`config.mk`:
```
export PLATFORM = ihp-sg13g2
export DESIGN_NAME = network_request_arbiter
export DESIGN_NICKNAME = d
export VERILOG_FILES = /design/src/rtl/network_request_arbiter_pkg.sv /design/src/rtl/network_request_arbiter_rr_priority_picker.sv /design/src/rtl/network_request_arbiter.sv
export SDC_FILE = /design/constraint.sdc
export NUM_CORES = 1
export LEC_CHECK = 0
export ABC_CLOCK_PERIOD_IN_PS = 4200
export BUFFER_PORTS_ARGS = -buffer_cell sg13g2_buf_2
export CORE_UTILIZATION = 47
export DETAILED_ROUTE_END_ITERATION = 8
export PLACE_DENSITY = 0.79
export SLEW_MARGIN = 20
export SYNTH_ARGS = -nofsm -noshare
export SYNTH_HDL_FRONTEND = slang
export SYNTH_HIERARCHICAL = 1
export SYNTH_SLANG_ARGS = --single-unit
```
`constraint.sdc`:
```
create_clock -name clk -period 4.2 [get_ports clk]
set_input_delay 0.21 -clock clk [delete_from_list [all_inputs] [get_ports clk]]
set_output_delay 0.21 -clock clk [all_outputs]
set_load 0.1 [all_outputs]
```
`src/rtl/network_request_arbiter_pkg.sv`:
```
// Shared FSM encoding and default field widths for the network request arbiter.
// Pure declarations; no latency or backpressure of its own.
package network_request_arbiter_pkg;

  typedef enum logic [1:0] {
    IDLE    = 2'd0,
    ISSUE   = 2'd1,
    BUSY    = 2'd2,
    RELEASE = 2'd3
  } arb_state_t;

  localparam int DEF_DEV_WIDTH  = 16;
  localparam int DEF_ADDR_WIDTH = 36;
  localparam int DEF_LEN_WIDTH  = 36;

endpackage

```
`src/rtl/network_request_arbiter_rr_priority_picker.sv`:
```
// Round-robin priority picker: first set request at or above ptr, wrapping to 0.
// Latency: combinational. Backpressure: none, pure function of its inputs.
module rr_priority_picker #(
  parameter int NUM_REQ   = 2,
  parameter int IDX_WIDTH = 3
) (
  input  logic [NUM_REQ-1:0]   req,
  input  logic [IDX_WIDTH-1:0] ptr,
  output logic                 found,
  output logic [IDX_WIDTH-1:0] idx
);

  always_comb begin
    found = 1'b0;
    idx   = '0;
    // Upper pass covers ptr..NUM_REQ-1; the lower pass only matters when that found nothing.
    for (int j = 0; j < NUM_REQ; j++) begin
      if (!found && req[j] && (IDX_WIDTH'(j) >= ptr)) begin
        found = 1'b1;
        idx   = IDX_WIDTH'(j);
      end
    end
    for (int j = 0; j < NUM_REQ; j++) begin
      if (!found && req[j]) begin
        found = 1'b1;
        idx   = IDX_WIDTH'(j);
      end
    end
  end

endmodule

```
`src/rtl/network_request_arbiter.sv`:
```
// Round-robin owner of the network request channel; ARB_WATCHDOG_EN adds a grant watchdog.
// Latency: net_request 1 cycle after request seen. Backpressure: owner holds the channel until net_complete (or watchdog).
module network_request_arbiter
  import network_request_arbiter_pkg::*;
#(
  parameter int NUM_REQ        = 2,
  parameter int DEV_WIDTH      = DEF_DEV_WIDTH,
  parameter int ADDR_WIDTH     = DEF_ADDR_WIDTH,
  parameter int LEN_WIDTH      = DEF_LEN_WIDTH,
  parameter int IDX_WIDTH      = 3,
  parameter int TIMEOUT_CYCLES = 65535
) (
  input  logic                            clk,
  input  logic                            rst,
  input  logic [NUM_REQ-1:0]              req_request,
  input  logic [NUM_REQ*DEV_WIDTH-1:0]    req_device,
  input  logic [NUM_REQ*ADDR_WIDTH-1:0]   req_address,
  input  logic [NUM_REQ*LEN_WIDTH-1:0]    req_length,
  output logic [NUM_REQ-1:0]              req_ack,
  output logic [NUM_REQ-1:0]              req_complete,
  output logic                            net_request,
  output logic [DEV_WIDTH-1:0]            net_device,
  output logic [ADDR_WIDTH-1:0]           net_address,
  output logic [LEN_WIDTH-1:0]            net_length,
  input  logic                            net_ack,
  input  logic                            net_complete,
  output logic                            grant_valid,
  output logic [IDX_WIDTH-1:0]            grant_id,
  output logic                            timeout_error
);

  if (((1 << IDX_WIDTH) < NUM_REQ) || (TIMEOUT_CYCLES < 1)) begin : g_bad_cfg
    $error("network_request_arbiter: IDX_WIDTH too narrow or TIMEOUT_CYCLES < 1");
  end

  typedef struct packed {
    logic [LEN_WIDTH-1:0]  len;
    logic [ADDR_WIDTH-1:0] addr;
    logic [DEV_WIDTH-1:0]  dev;
  } fields_t;

  arb_state_t           state_q, state_d;
  logic [IDX_WIDTH-1:0] rr_ptr_q, gid_q, pick_idx, rr_next;
  logic                 pick_found, grant_take, complete_fire, grant_valid_q, wd_fire;
  logic [NUM_REQ-1:0]   owner_oh;
  fields_t              fields_q, pick_fields;

  rr_priority_picker #(
    .NUM_REQ   (NUM_REQ),
    .IDX_WIDTH (IDX_WIDTH)
  ) u_picker (
    .req   (req_request),
    .ptr   (rr_ptr_q),
    .found (pick_found),
    .idx   (pick_idx)
  );

  always_comb begin
    pick_fields = '0;
    owner_oh    = '0;
    for (int j = 0; j < NUM_REQ; j++) begin
      if (pick_idx == IDX_WIDTH'(j)) begin
        pick_fields.dev  = req_device[j*DEV_WIDTH +: DEV_WIDTH];
        pick_fields.addr = req_address[j*ADDR_WIDTH +: ADDR_WIDTH];
        pick_fields.len  = req_length[j*LEN_WIDTH +: LEN_WIDTH];
      end
      owner_oh[j] = (gid_q == IDX_WIDTH'(j));
    end
  end

  assign rr_next = (gid_q == IDX_WIDTH'(NUM_REQ - 1)) ? '0 : gid_q + 1'b1;

  always_comb begin
    state_d       = state_q;
    grant_take    = 1'b0;
    complete_fire = 1'b0;
    case (state_q)
      IDLE: begin
        if (pick_found) begin
          grant_take = 1'b1;
          state_d    = ISSUE;
        end
      end
      ISSUE: begin
        if (net_ack) begin
          complete_fire = net_complete;
          state_d       = net_complete ? RELEASE : BUSY;
        end
        if (wd_fire) begin
          complete_fire = 1'b1;
          state_d       = RELEASE;
        end
      end
      BUSY: begin
        if (net_complete || wd_fire) begin
          complete_fire = 1'b1;
          state_d       = RELEASE;
        end
      end
      RELEASE: state_d = IDLE;
      default: state_d = IDLE;
    endcase
  end

  always_ff @(posedge clk or posedge rst) begin
    if (rst) begin
      state_q       <= IDLE;
      rr_ptr_q      <= '0;
      gid_q         <= '0;
      fields_q      <= '0;
      grant_valid_q <= 1'b0;
    end else begin
      state_q <= state_d;
      if (grant_take) begin
        gid_q         <= pick_idx;
        fields_q      <= pick_fields;
        grant_valid_q <= 1'b1;
      end
      if (state_q == RELEASE) begin
        grant_valid_q <= 1'b0;
        rr_ptr_q      <= rr_next;
      end
    end
  end

`ifdef ARB_WATCHDOG_EN
  logic [31:0] wd_cnt_q;
  logic        timeout_q;

  assign wd_fire = ((state_q == ISSUE) || (state_q == BUSY)) &&
                   (wd_cnt_q == 32'(TIMEOUT_CYCLES));

  always_ff @(posedge clk or posedge rst) begin
    if (rst) begin
      wd_cnt_q  <= '0;
      timeout_q <= 1'b0;
    end else begin
      if (grant_take) begin
        wd_cnt_q <= '0;
      end else if ((state_q == ISSUE) || (state_q == BUSY)) begin
        wd_cnt_q <= wd_cnt_q + 32'd1;
      end
      if (wd_fire) begin
        timeout_q <= 1'b1;
      end
    end
  end

  assign timeout_error = timeout_q;
`else
  assign wd_fire       = 1'b0;
  assign timeout_error = 1'b0;
`endif

  // Ack is only meaningful while the request is outstanding; IDLE/RELEASE pulses are dropped.
  assign req_ack      = ((state_q == ISSUE) && net_ack) ? owner_oh : '0;
  assign req_complete = complete_fire ? owner_oh : '0;
  assign net_request  = (state_q == ISSUE);
  assign net_device   = fields_q.dev;
  assign net_address  = fields_q.addr;
  assign net_length   = fields_q.len;
  assign grant_valid  = grant_valid_q;
  assign grant_id     = gid_q;

endmodule

```
==> results of run 1 <==
[registers in the layout, indices dropped and copies added (netlist names)]
| signal | cells |
|---|---|
| rr_ptr_q | 3 |
| grant_id | 3 |
| net_length | 36 |
| state_q | 2 |
| grant_valid | 1 |
| net_address | 36 |
| net_device | 16 |
[critical path, cell delays in order (launching register included)]
cell and delay [ps]:
dfrbpq_1 250, or2_1 160, nor4_2 220, buf_1 210, buf_1 140, buf_1 170, buf_1 160, buf_1 180
a21o_1 150
[cell type report]
class	count	area [um2]	area share [%]
Clock inverter	15	81.6	0.624
Timing Repair Buffer	350	3050	23.3
Tie cell	3	21.8	0.166
Inverter	92	501	3.83
Clock buffer	17	749	5.73
Sequential cell	97	4750	36.3
Multi-Input combinational cell	304	3930	30.0
[worst min-delay path by stage]
| stage | slack [ps] | endpoint | from |
|---|---|---|---|
| after global placement | 270 | rr_ptr_q[0] | rr_ptr_q[0] |
| after detailed placement | 280 | rr_ptr_q[0] | rr_ptr_q[0] |
| final | 150 | state_q[0] | net_complete |
| after CTS | 130 | state_q[0] | net_complete |
| after floorplan | 260 | rr_ptr_q[2] | rr_ptr_q[2] |
| after global routing | 130 | state_q[0] | net_complete |
[kinds of logic after synthesis]
kind of cell    share of synthesized area [%]
mux                                      16.7
simple gates                             2.43
flops                                    48.2
xor+xnor                                0.147
compound gates                           20.5
other cells                             0.147
buf+inv                                  11.8
[power by group through the flow]
stage	combinational (mW)	sequential (mW)	clock, mW
floorplan	0.773	3.36	0
global placement	2.60	2.01	0
detailed placement	2.64	2.03	0
CTS	2.64	2.01	0.880
global route	2.75	2.05	0.916
finish	2.64	2.01	0.868
[Yosys cell counts, types with 2 or more instances]
library cell / count
tielo: 2
nand2b_1: 5
o21ai_1: 4
buf_2: 9
buf_16: 3
mux2_1: 91
nor4_1: 2
nor2_1: 4
inv_1: 92
buf_4: 3
a21o_1: 91
or2_1: 2
buf_1: 23
nand3b_1: 2
buf_8: 10
a21oi_1: 90
nand2_1: 8
dfrbpq_1: 97
[cell usage in the layout, fill, tap and decap left out, drive strengths merged]
master  synthesis  final
o21ai           4      4
dfrbpq         97     97
nor2b           1      1
tielo           2      3
nand2b          5      5
nor2            5      5
nand3b          2      2
or2             2      2
a221oi          1      1
nand2           8      8
mux2           91     91
nor4            3      3
a21oi          90     90
xor2            1      1
buf            48    367
inv            92    107
a21o           91     91
[routing by layer]
layer / up-vias / GRT usage (%) / part of all wire [%]
Metal1: 2539 / - / -
Metal2: 2228 / 24.2 / 53
Metal3: 41 / 16.5 / 46
Metal4: 0 / 0 / 0.71
Metal5: - / 0 / 0
[per-stage QoR]
| stage | std cells | hold WS, ps |
|---|---|---|
| 2_1_floorplan | 544 | 260 |
| 3_3_place_gp | 846 | 272 |
| 3_5_place_dp | 846 | 278 |
| 4_1_cts | 878 | 134 |
| 5_1_grt | 878 | 132 |
| 6_report | 878 | 146 |
==> impl_metrics.xml, run 1 <==
<?xml version="1.0" encoding="UTF-8"?>
<metrics>
  <group name="status">
    <metric name="run_status" unit="">finished with violations</metric>
    <metric name="failing_checks" unit="">max-fanout violations</metric>
  </group>
  <group name="synth">
    <metric name="postSynthAreaPerCell" unit="um2">18.2</metric>
    <metric name="ys_top_cells_by_area" unit="">dfrbpq_1 (48%), mux2_1 (17%), a21o_1 (12%), a21oi_1 (8.3%), inv_1 (5.1%)</metric>
    <metric name="synth_seq_area_share" unit="%">48.2</metric>
    <metric name="post_synth_inst_count" unit="">543</metric>
    <metric name="post-synth-top-area-cell" unit="">dfrbpq_1</metric>
    <metric name="post_synth_design_cell_area" unit="um2">9860</metric>
    <metric name="ys.warnings.count" unit="">4</metric>
    <metric name="synthDistinctLibCells" unit="">23</metric>
    <metric name="synth_top_area_share" unit="%">48.2</metric>
    <metric name="synth-seq-cells" unit="">97</metric>
    <metric name="ys_dominant_reg_cell" unit="">dfrbpq_1</metric>
  </group>
  <group name="power">
    <metric name="leakage" unit="nW">533</metric>
    <metric name="intPower" unit="mW">3.09</metric>
    <metric name="largest_vdd_supply_drop" unit="uV">3870</metric>
    <metric name="combPwrFrac" unit="%">47.8</metric>
    <metric name="pwr-share-clk" unit="%">15.7</metric>
    <metric name="power.share.sequential" unit="%">36.5</metric>
    <metric name="switching_share" unit="%">43.9</metric>
    <metric name="total_switching_power" unit="mW">2.42</metric>
    <metric name="power-per-cell-area" unit="nW/um2">422</metric>
    <metric name="fin_total_pwr" unit="mW">5.52</metric>
  </group>
  <group name="global_routing">
    <metric name="grt_antenna_before_repair" unit="">0</metric>
    <metric name="grt-ovfl-total" unit="">0</metric>
    <metric name="largest_net_degree_at_the_start_of_global_routing" unit="">17</metric>
    <metric name="grtUsageTotal" unit="%">10.0</metric>
    <metric name="first_global_vias" unit="">5270</metric>
    <metric name="grt_first_pass_wirelength" unit="mm">36.6</metric>
  </group>
  <group name="placement">
    <metric name="dp_hpwl" unit="mm">20.7</metric>
    <metric name="buffers_added_on_ports" unit="">278</metric>
    <metric name="dpl_cell_area" unit="um2">12300</metric>
    <metric name="globalplace.congestion" unit="">0.622</metric>
    <metric name="worst_setup_slack_after_placement" unit="ps">2310</metric>
  </group>
  <group name="drt">
    <metric name="route.antenna.remaining_nets" unit="">0</metric>
    <metric name="route.detailed.drc" unit="">0</metric>
    <metric name="detail_route.wirelength" unit="mm">24.9</metric>
    <metric name="metal2Wirelength" unit="mm">13.2</metric>
    <metric name="post_drt_wl_per_cell" unit="um">28.4</metric>
    <metric name="detail_route.first_pass.iterations" unit="">4</metric>
    <metric name="route.metal4.wl" unit="um">177</metric>
    <metric name="dr_total_vias" unit="">4808</metric>
    <metric name="detail_route.vias_per_cell" unit="">5.48</metric>
    <metric name="drt_iter0_markers" unit="">206</metric>
    <metric name="detail_route_metal3_wl" unit="mm">11.6</metric>
  </group>
  <group name="floorplan">
    <metric name="die_x" unit="um">180</metric>
    <metric name="floorplan.initialDensity" unit="%">48.8</metric>
    <metric name="placeableCoreArea" unit="um2">20200</metric>
    <metric name="fp.dieH" unit="um">180</metric>
    <metric name="fp.dieArea" unit="um2">32300</metric>
    <metric name="floorplan.rows" unit="">37</metric>
    <metric name="tapcell.inserted" unit="">0</metric>
    <metric name="boundaryPins" unit="">280</metric>
  </group>
  <group name="finish">
    <metric name="layout.filler_cells" unit="">1054</metric>
    <metric name="finalNetCount" unit="">1047</metric>
    <metric name="n_antenna_cell" unit="">0</metric>
    <metric name="finish.utilization" unit="%">64.7</metric>
    <metric name="fraction_of_final_layout_cells_sized_beyond_drive_strength_1" unit="%">34.1</metric>
    <metric name="synthesis_to_finish_area_growth" unit="%">32.7</metric>
    <metric name="design_area" unit="um2">13100</metric>
  </group>
  <group name="clocking">
    <metric name="cts_max_path_buffers" unit="">2</metric>
    <metric name="cts_repair_resize_count" unit="">0</metric>
    <metric name="maximum_level_of_the_cts_h_tree" unit="">4</metric>
    <metric name="numCtsBuffers" unit="">17</metric>
    <metric name="cts_hold_buffers" unit="">0</metric>
    <metric name="clk_pin_slew_worst_paths" unit="ps">30</metric>
    <metric name="cts_setup_buffers" unit="">0</metric>
    <metric name="tritoncts" unit="">built</metric>
    <metric name="clock_insertion_delay_at_the_later_pin_of_the_skew_report" unit="ps">290</metric>
    <metric name="root_buffer" unit="">buf_8</metric>
    <metric name="cts_sinks" unit="">97</metric>
  </group>
  <group name="sta">
    <metric name="drv_fanout" unit="">1</metric>
    <metric name="grt_setup_unrepaired" unit="">false</metric>
    <metric name="finalHoldViolations" unit="">0</metric>
    <metric name="timing.slew.headroom" unit="%">80.0</metric>
    <metric name="finalMaxSlewViolations" unit="">0</metric>
    <metric name="finalCriticalPeriod" unit="ps">1750</metric>
    <metric name="fin_ws" unit="ps">2450</metric>
    <metric name="final_min_period_over_clock_period" unit="%">41.7</metric>
    <metric name="worstMarginPinSlew" unit="ps">501</metric>
    <metric name="timing.setup.tns" unit="ps">0</metric>
    <metric name="skew" unit="ps">4.19</metric>
    <metric name="fmaxAchievable" unit="MHz">570</metric>
    <metric name="setup-violations-final" unit="">0</metric>
  </group>
  <group name="critical_path">
    <metric name="timing.critical_path.from_type" unit="">flip-flop</metric>
    <metric name="worst-path-max-fanout" unit="">8</metric>
    <metric name="path_class" unit="">flip-flop to flip-flop</metric>
    <metric name="timing.critical_path.to_type" unit="">flip-flop</metric>
    <metric name="worstPathRequired" unit="ps">4370</metric>
    <metric name="rrSetupSlack" unit="ps">2450</metric>
    <metric name="end_of_the_critical_path" unit="">net_address[30]</metric>
    <metric name="timing.rr.start" unit="">state_q[0]</metric>
    <metric name="r2r.worst_path.cells" unit="">8</metric>
    <metric name="r2r-end" unit="">net_address[30]</metric>
    <metric name="crit_arrival" unit="ps">1930</metric>
    <metric name="cp-startpoint" unit="">state_q[0]</metric>
  </group>
  <group name="job">
    <metric name="cap_viol_max_count" unit="">0</metric>
  </group>
  <group name="worst_hold_path">
    <metric name="timing.hold.worst_path_depth" unit="">3</metric>
    <metric name="hold_path_class" unit="">input port to flip-flop</metric>
  </group>
</metrics>
Note: power is estimated with default switching activity, not from simulation.
==> run 2, diff against run 1 <==
Settings changed: ABC_AREA from default to 1, ABC_CLOCK_PERIOD_IN_PS 4200 to 1790, PLACE_DENSITY 0.79 to 0.77.
Clock period 4.2 ns to 1.79 ns, I/O delays scaled along.
==> impl_metrics.xml, run 2 <==
<?xml version="1.0" encoding="UTF-8"?>
<metrics>
  <group name="finish">
    <metric name="n_antenna_cell" unit="">0</metric>
    <metric name="synthesis_to_finish_area_growth" unit="%">23.8</metric>
    <metric name="most-common-layout-cells" unit="">nand2_1 (289), buf_2 (284), nand3_1 (178)</metric>
    <metric name="most_common_library_cell_in_the_layout_ignoring_fill_and_taps" unit="">nand2_1</metric>
    <metric name="finalNetCount" unit="">1244</metric>
    <metric name="fraction_of_final_layout_cells_sized_beyond_drive_strength_1" unit="%">36.4</metric>
  </group>
  <group name="global_routing">
    <metric name="first_global_vias" unit="">5839</metric>
    <metric name="grt-ovfl-total" unit="">0</metric>
    <metric name="grtUsageTotal" unit="%">9.45</metric>
    <metric name="grt_antenna_before_repair" unit="">0</metric>
    <metric name="largest_net_degree_at_the_start_of_global_routing" unit="">177</metric>
    <metric name="grt_first_pass_wirelength" unit="mm">39.0</metric>
  </group>
  <group name="synth">
    <metric name="post-synth-top-area-cell" unit="">dfrbpq_1</metric>
    <metric name="synth_top_area_share" unit="%">43.0</metric>
    <metric name="synthDistinctLibCells" unit="">21</metric>
    <metric name="ys.warnings.count" unit="">4</metric>
    <metric name="post_synth_most_frequent_cells" unit="">nand2_1 (289), nand3_1 (178), dfrbpq_1 (97), nand2_2 (81), buf_8 (28)</metric>
    <metric name="synth_seq_area_share" unit="%">43.0</metric>
    <metric name="post-synth-top-count-cell" unit="">nand2_1</metric>
    <metric name="ys_dominant_reg_cell" unit="">dfrbpq_1</metric>
    <metric name="synth-seq-cells" unit="">97</metric>
    <metric name="ys_top_cells_by_area" unit="">dfrbpq_1 (43%), nand2_1 (19%), nand3_1 (15%), nand2_2 (8.0%), buf_8 (6.0%)</metric>
    <metric name="post_synth_inst_count" unit="">746</metric>
    <metric name="post_synth_design_cell_area" unit="um2">11000</metric>
    <metric name="postSynthAreaPerCell" unit="um2">14.8</metric>
  </group>
  <group name="worst_hold_path">
    <metric name="timing.hold.worst_path_depth" unit="">3</metric>
    <metric name="timing.hold.worst.start" unit="">net_ack</metric>
    <metric name="hold-path-endpoint" unit="">state_q[1]</metric>
    <metric name="hold_path_class" unit="">input port to flip-flop</metric>
  </group>
  <group name="critical_path">
    <metric name="r2r.worst_path.cells" unit="">11</metric>
    <metric name="timing.critical_path.to_type" unit="">flip-flop</metric>
    <metric name="rrSetupSlack" unit="ps">370</metric>
    <metric name="cpMostUsedCell" unit="">nand2_1</metric>
    <metric name="r2r-end" unit="">net_length[6]</metric>
    <metric name="timing.critical_path.from_type" unit="">flip-flop</metric>
    <metric name="slowest_delay" unit="ps">200</metric>
    <metric name="path_cells" unit="">inv_1 -&gt; nand2_1 -&gt; nand3_1 -&gt; nand2_1 -&gt; buf_4 -&gt; buf_1 -&gt; buf_1 -&gt; nand3_1 -&gt; nand2_1 -&gt; nand2_1 -&gt; nand2_1</metric>
    <metric name="crit_arrival" unit="ps">1590</metric>
    <metric name="path_class" unit="">flip-flop to flip-flop</metric>
    <metric name="timing.rr.start" unit="">rr_ptr_q[0]</metric>
    <metric name="worst-path-max-fanout" unit="">8</metric>
    <metric name="cp_slowest_cell" unit="">buf_1</metric>
    <metric name="worstPathRequired" unit="ps">1970</metric>
  </group>
  <group name="sta">
    <metric name="finalHoldViolations" unit="">0</metric>
    <metric name="grt_setup_unrepaired" unit="">false</metric>
    <metric name="final_min_period_over_clock_period" unit="%">79.1</metric>
    <metric name="fmaxAchievable" unit="MHz">706</metric>
    <metric name="setup-violations-final" unit="">0</metric>
    <metric name="timing.setup.tns" unit="ps">0</metric>
    <metric name="worstMarginPinSlew" unit="ps">272</metric>
    <metric name="skew" unit="ps">3.43</metric>
    <metric name="finalCriticalPeriod" unit="ps">1420</metric>
    <metric name="drv_fanout" unit="">1</metric>
    <metric name="finalMaxSlewViolations" unit="">0</metric>
    <metric name="timing.slew.headroom" unit="%">89.2</metric>
  </group>
  <group name="status">
    <metric name="failing_checks" unit="">max-fanout violations</metric>
    <metric name="run_status" unit="">finished with violations</metric>
  </group>
  <group name="drt">
    <metric name="dr_total_vias" unit="">5624</metric>
    <metric name="post_drt_wl_per_cell" unit="um">23.9</metric>
    <metric name="route.detailed.drc" unit="">0</metric>
    <metric name="detail_route.wirelength" unit="mm">25.7</metric>
    <metric name="route.antenna.remaining_nets" unit="">0</metric>
    <metric name="drt_iter0_markers" unit="">196</metric>
    <metric name="detail_route.vias_per_cell" unit="">5.23</metric>
    <metric name="detail_route.first_pass.iterations" unit="">4</metric>
  </group>
  <group name="clocking">
    <metric name="clk_pin_slew_worst_paths" unit="ps">30</metric>
    <metric name="cts_hold_buffers" unit="">0</metric>
    <metric name="numCtsBuffers" unit="">17</metric>
    <metric name="tritoncts" unit="">built</metric>
    <metric name="cts_sinks" unit="">97</metric>
    <metric name="cts_repair_resize_count" unit="">0</metric>
    <metric name="cts_setup_buffers" unit="">0</metric>
    <metric name="maximum_level_of_the_cts_h_tree" unit="">4</metric>
    <metric name="cts_max_path_buffers" unit="">2</metric>
    <metric name="root_buffer" unit="">buf_8</metric>
    <metric name="clock_insertion_delay_at_the_later_pin_of_the_skew_report" unit="ps">290</metric>
  </group>
  <group name="floorplan">
    <metric name="boundaryPins" unit="">280</metric>
    <metric name="fp.dieH" unit="um">188</metric>
    <metric name="floorplan.initialDensity" unit="%">47.8</metric>
    <metric name="floorplan.rows" unit="">40</metric>
    <metric name="placeableCoreArea" unit="um2">23100</metric>
    <metric name="die_x" unit="um">188</metric>
    <metric name="fp.dieArea" unit="um2">35400</metric>
    <metric name="tapcell.inserted" unit="">0</metric>
  </group>
  <group name="job">
    <metric name="cap_viol_max_count" unit="">0</metric>
  </group>
  <group name="power">
    <metric name="fin_total_pwr" unit="mW">12.7</metric>
    <metric name="largest_vdd_supply_drop" unit="uV">12600</metric>
    <metric name="power-per-cell-area" unit="nW/um2">929</metric>
    <metric name="leakage" unit="nW">666</metric>
  </group>
  <group name="placement">
    <metric name="dp_hpwl" unit="mm">21.0</metric>
    <metric name="globalplace.congestion" unit="">0.594</metric>
    <metric name="buffers_added_on_ports" unit="">278</metric>
  </group>
</metrics>
[run 2: cell families after synthesis]
family	after synthesis	synth area share, %
AND/OR/NAND/NOR	559	42.5
flip-flops	97	43.0
buffers and inverters	76	13.3
AO/OA/AOI/OAI	11	0.937
other	2	0.131
XOR/XNOR	1	0.131
[run 2: stage by stage]
stage	cell area [um2]	utilization, %	setup slack [ps]	hold WS (ps)	instances
finish	13700	59.2	373	27.7	1075
global route	13700	59.2	222	17.5	1075
CTS	13700	59.2	364	8.94	1075
detailed placement	12800	55.6	395	283	1043
global placement	12800	55.6	425	280	1043
floorplan	11000	-	180	217	747
[run 2: worst max-delay path, delay by kind of cell, from the launching register on]
kind                   cells  cell delay [ps]
flip-flops                 1              190
AND/OR/NAND/NOR            7              530
buffers and inverters      4              570
[run 2: how the worst max path moves through the flow]
stage | slack, ps | cells after the start | end | startpoint
2_1_floorplan | 180 | 6 | req_complete[0] | state_q[0]
3_3_place_gp | 430 | 11 | net_device[8] | rr_ptr_q[0]
3_5_place_dp | 390 | 11 | net_length[6] | rr_ptr_q[0]
4_1_cts | 360 | 11 | net_length[6] | rr_ptr_q[0]
5_1_grt | 220 | 11 | net_length[6] | rr_ptr_q[0]
6_report | 370 | 11 | net_length[6] | rr_ptr_q[0]
[run 2: area by class of cell]
cell class,count,area (um2)
Timing Repair Buffer,359,3130
Clock inverter,15,81.6
Tie cell,3,21.8
Sequential cell,97,4750
Inverter,13,120
Multi-Input combinational cell,571,4810
Clock buffer,17,749
Fill cell,1318,9420
[run 2: per-layer routing]
metal	vias to the layer above	GRT usage, %	routed length, um
Metal4	0	0	351
Metal3	69	15.6	11700
Metal5	-	0	0
Metal1	3105	-	-
Metal2	2450	23.0	13700
[run 2: power by group]
part	total (mW)	internal (mW)	switching, mW
Sequential	4.77	4.36	0.409
Combinational	5.90	1.22	4.68
Clock	2.02	1.36	0.655
Total	12.7	6.95	5.74
==> run 3, diff against run 2 <==
Settings changed: ABC_CLOCK_PERIOD_IN_PS 1790 to 1200, CORE_UTILIZATION 47 to 46, PLACE_DENSITY 0.77 to 0.79.
Clock period 1.79 ns to 1.2 ns, I/O delays scaled along.
==> impl_metrics.xml, run 3 (synthesis results as in run 2) <==
<?xml version="1.0" encoding="UTF-8"?>
<metrics>
  <group name="finish">
    <metric name="fraction_of_final_layout_cells_sized_beyond_drive_strength_1" unit="%">39.9</metric>
    <metric name="synthesis_to_finish_area_growth" unit="%">31.3</metric>
    <metric name="n_antenna_cell" unit="">0</metric>
    <metric name="layout.filler_cells" unit="">1257</metric>
    <metric name="most-common-layout-cells" unit="">buf_2 (294), nand2_1 (285), nand3_1 (178)</metric>
    <metric name="finalNetCount" unit="">1275</metric>
    <metric name="most_common_library_cell_in_the_layout_ignoring_fill_and_taps" unit="">buf_2</metric>
    <metric name="finish.utilization" unit="%">62.0</metric>
  </group>
  <group name="floorplan">
    <metric name="fp.dieH" unit="um">190</metric>
    <metric name="placeableCoreArea" unit="um2">23400</metric>
    <metric name="die_x" unit="um">190</metric>
    <metric name="floorplan.rows" unit="">40</metric>
    <metric name="floorplan.initialDensity" unit="%">47.2</metric>
    <metric name="tapcell.inserted" unit="">0</metric>
    <metric name="fp.dieArea" unit="um2">36100</metric>
    <metric name="boundaryPins" unit="">280</metric>
  </group>
  <group name="worst_hold_path">
    <metric name="timing.hold.worst.start" unit="">req_length[39]</metric>
    <metric name="hold_path_class" unit="">input port to flip-flop</metric>
  </group>
  <group name="status">
    <metric name="failing_checks" unit="">max-fanout violations</metric>
    <metric name="run_status" unit="">finished with violations</metric>
  </group>
  <group name="global_routing">
    <metric name="largest_net_degree_at_the_start_of_global_routing" unit="">177</metric>
    <metric name="grt_antenna_before_repair" unit="">0</metric>
    <metric name="first_global_vias" unit="">6132</metric>
    <metric name="grt_first_pass_wirelength" unit="mm">41.7</metric>
    <metric name="grtUsageTotal" unit="%">10.0</metric>
    <metric name="grt-ovfl-total" unit="">0</metric>
  </group>
  <group name="drt">
    <metric name="post_drt_wl_per_cell" unit="um">24.9</metric>
    <metric name="dr_total_vias" unit="">5952</metric>
    <metric name="detail_route.vias_per_cell" unit="">5.38</metric>
    <metric name="detail_route.wirelength" unit="mm">27.6</metric>
    <metric name="drt_iter0_markers" unit="">255</metric>
    <metric name="route.antenna.remaining_nets" unit="">0</metric>
    <metric name="detail_route.first_pass.iterations" unit="">4</metric>
    <metric name="route.detailed.drc" unit="">0</metric>
  </group>
  <group name="clocking">
    <metric name="clk_pin_slew_worst_paths" unit="ps">30</metric>
    <metric name="numCtsBuffers" unit="">17</metric>
    <metric name="clock_insertion_delay_at_the_later_pin_of_the_skew_report" unit="ps">290</metric>
    <metric name="root_buffer" unit="">buf_8</metric>
    <metric name="cts_sinks" unit="">97</metric>
    <metric name="cts_max_path_buffers" unit="">2</metric>
    <metric name="tritoncts" unit="">built</metric>
    <metric name="maximum_level_of_the_cts_h_tree" unit="">4</metric>
  </group>
  <group name="critical_path">
    <metric name="r2r-end" unit="">net_length[25]</metric>
    <metric name="r2r.worst_path.cells" unit="">12</metric>
    <metric name="worst-path-max-fanout" unit="">5</metric>
    <metric name="timing.critical_path.from_type" unit="">flip-flop</metric>
    <metric name="rrSetupSlack" unit="ps">80</metric>
    <metric name="end_of_the_critical_path" unit="">req_complete[0]</metric>
    <metric name="cp-startpoint" unit="">state_q[0]</metric>
    <metric name="crit_arrival" unit="ps">1070</metric>
    <metric name="worstPathRequired" unit="ps">1140</metric>
    <metric name="timing.critical_path.to_type" unit="">output pin</metric>
    <metric name="path_class" unit="">flip-flop to output pin</metric>
    <metric name="timing.rr.start" unit="">rr_ptr_q[0]</metric>
  </group>
  <group name="sta">
    <metric name="worstMarginPinSlew" unit="ps">233</metric>
    <metric name="timing.slew.headroom" unit="%">90.7</metric>
    <metric name="finalCriticalPeriod" unit="ps">1130</metric>
    <metric name="setup-violations-final" unit="">0</metric>
    <metric name="drv_fanout" unit="">1</metric>
    <metric name="grt_setup_unrepaired" unit="">true</metric>
    <metric name="skew" unit="ps">2.03</metric>
    <metric name="final_min_period_over_clock_period" unit="%">94.5</metric>
    <metric name="fmaxAchievable" unit="MHz">882</metric>
    <metric name="finalMaxSlewViolations" unit="">0</metric>
    <metric name="finalHoldViolations" unit="">0</metric>
  </group>
  <group name="placement">
    <metric name="globalplace.congestion" unit="">0.596</metric>
    <metric name="dp_hpwl" unit="mm">21.7</metric>
    <metric name="buffers_added_on_ports" unit="">278</metric>
  </group>
  <group name="power">
    <metric name="leakage" unit="nW">660</metric>
    <metric name="largest_vdd_supply_drop" unit="uV">64400</metric>
    <metric name="fin_total_pwr" unit="mW">19.5</metric>
    <metric name="power-per-cell-area" unit="nW/um2">1350</metric>
  </group>
  <group name="job">
    <metric name="cap_viol_max_count" unit="">0</metric>
  </group>
</metrics>
## run 3: worst max-delay path, stage by stage (launching register included)
cell and delay [ps]:
dfrbpq_2 210, inv_2 40, nor2_2 70, nand2_2 80, o21ai_1 80, nand2_2 90
nor2_2 80, buf_8 120
## run 3: cell type report
class | count | area (um2) | share of cell area [%]
repair buffers | 390 | 3930 | 27.1
inverters | 13 | 122 | 0.839
clock buffers | 17 | 749 | 5.17
multi-input cells | 571 | 4830 | 33.3
clock inverters | 15 | 81.6 | 0.563
tie cells | 3 | 21.8 | 0.150
flip-flops and latches | 97 | 4760 | 32.8
## run 3: where the power goes
| part | switching (mW) | internal, mW | total [mW] |
|---|---|---|---|
| logic | 7.11 | 2.24 | 9.35 |
| registers | 0.633 | 6.52 | 7.15 |
| clock network | 0.994 | 2.03 | 3.03 |
## run 3: worst min path at each step
stage,cells after the start,to
after global placement,2,net_length[19]
after CTS,5,net_length[5]
after floorplan,2,state_q[1]
after detailed placement,2,net_length[19]
final,5,net_length[3]
after global routing,5,net_length[29]
## run 3: repair_timing
item | 4_1_cts | 5_1_grt
gates cloned | 0 | 0
endpoints found under the hold margin | 13 | 0
setup endpoints to repair | 2 | 84
gates resized for setup | 5 | 28
setup buffers | 0 | 5
pin swaps | 0 | 10
hold buffers | 16 | 0
## run 3: metal layers
metal | vias up | routed length (um) | track usage, %
Metal2 | 2653 | 14700 | 24.9
Metal1 | 3170 | - | -
Metal3 | 129 | 12000 | 16.1
Metal5 | - | 0 | 0
Metal4 | 0 | 785 | 0
## run 3: per-stage QoR
stage | instance area [um2] | hold slack, ps | setup WS, ps | std cells | setup TNS [ps]
after floorplan | 11100 | 184 | -232 | 747 | -677
after global placement | 13200 | 280 | 52.7 | 1053 | 0
after detailed placement | 13200 | 282 | 26.0 | 1053 | 0
after CTS | 14300 | 0.174 | 0.264 | 1101 | 0
after global routing | 14500 | 4.90 | -38.0 | 1106 | -81.1
final | 14500 | 13.6 | 66.4 | 1106 | 0
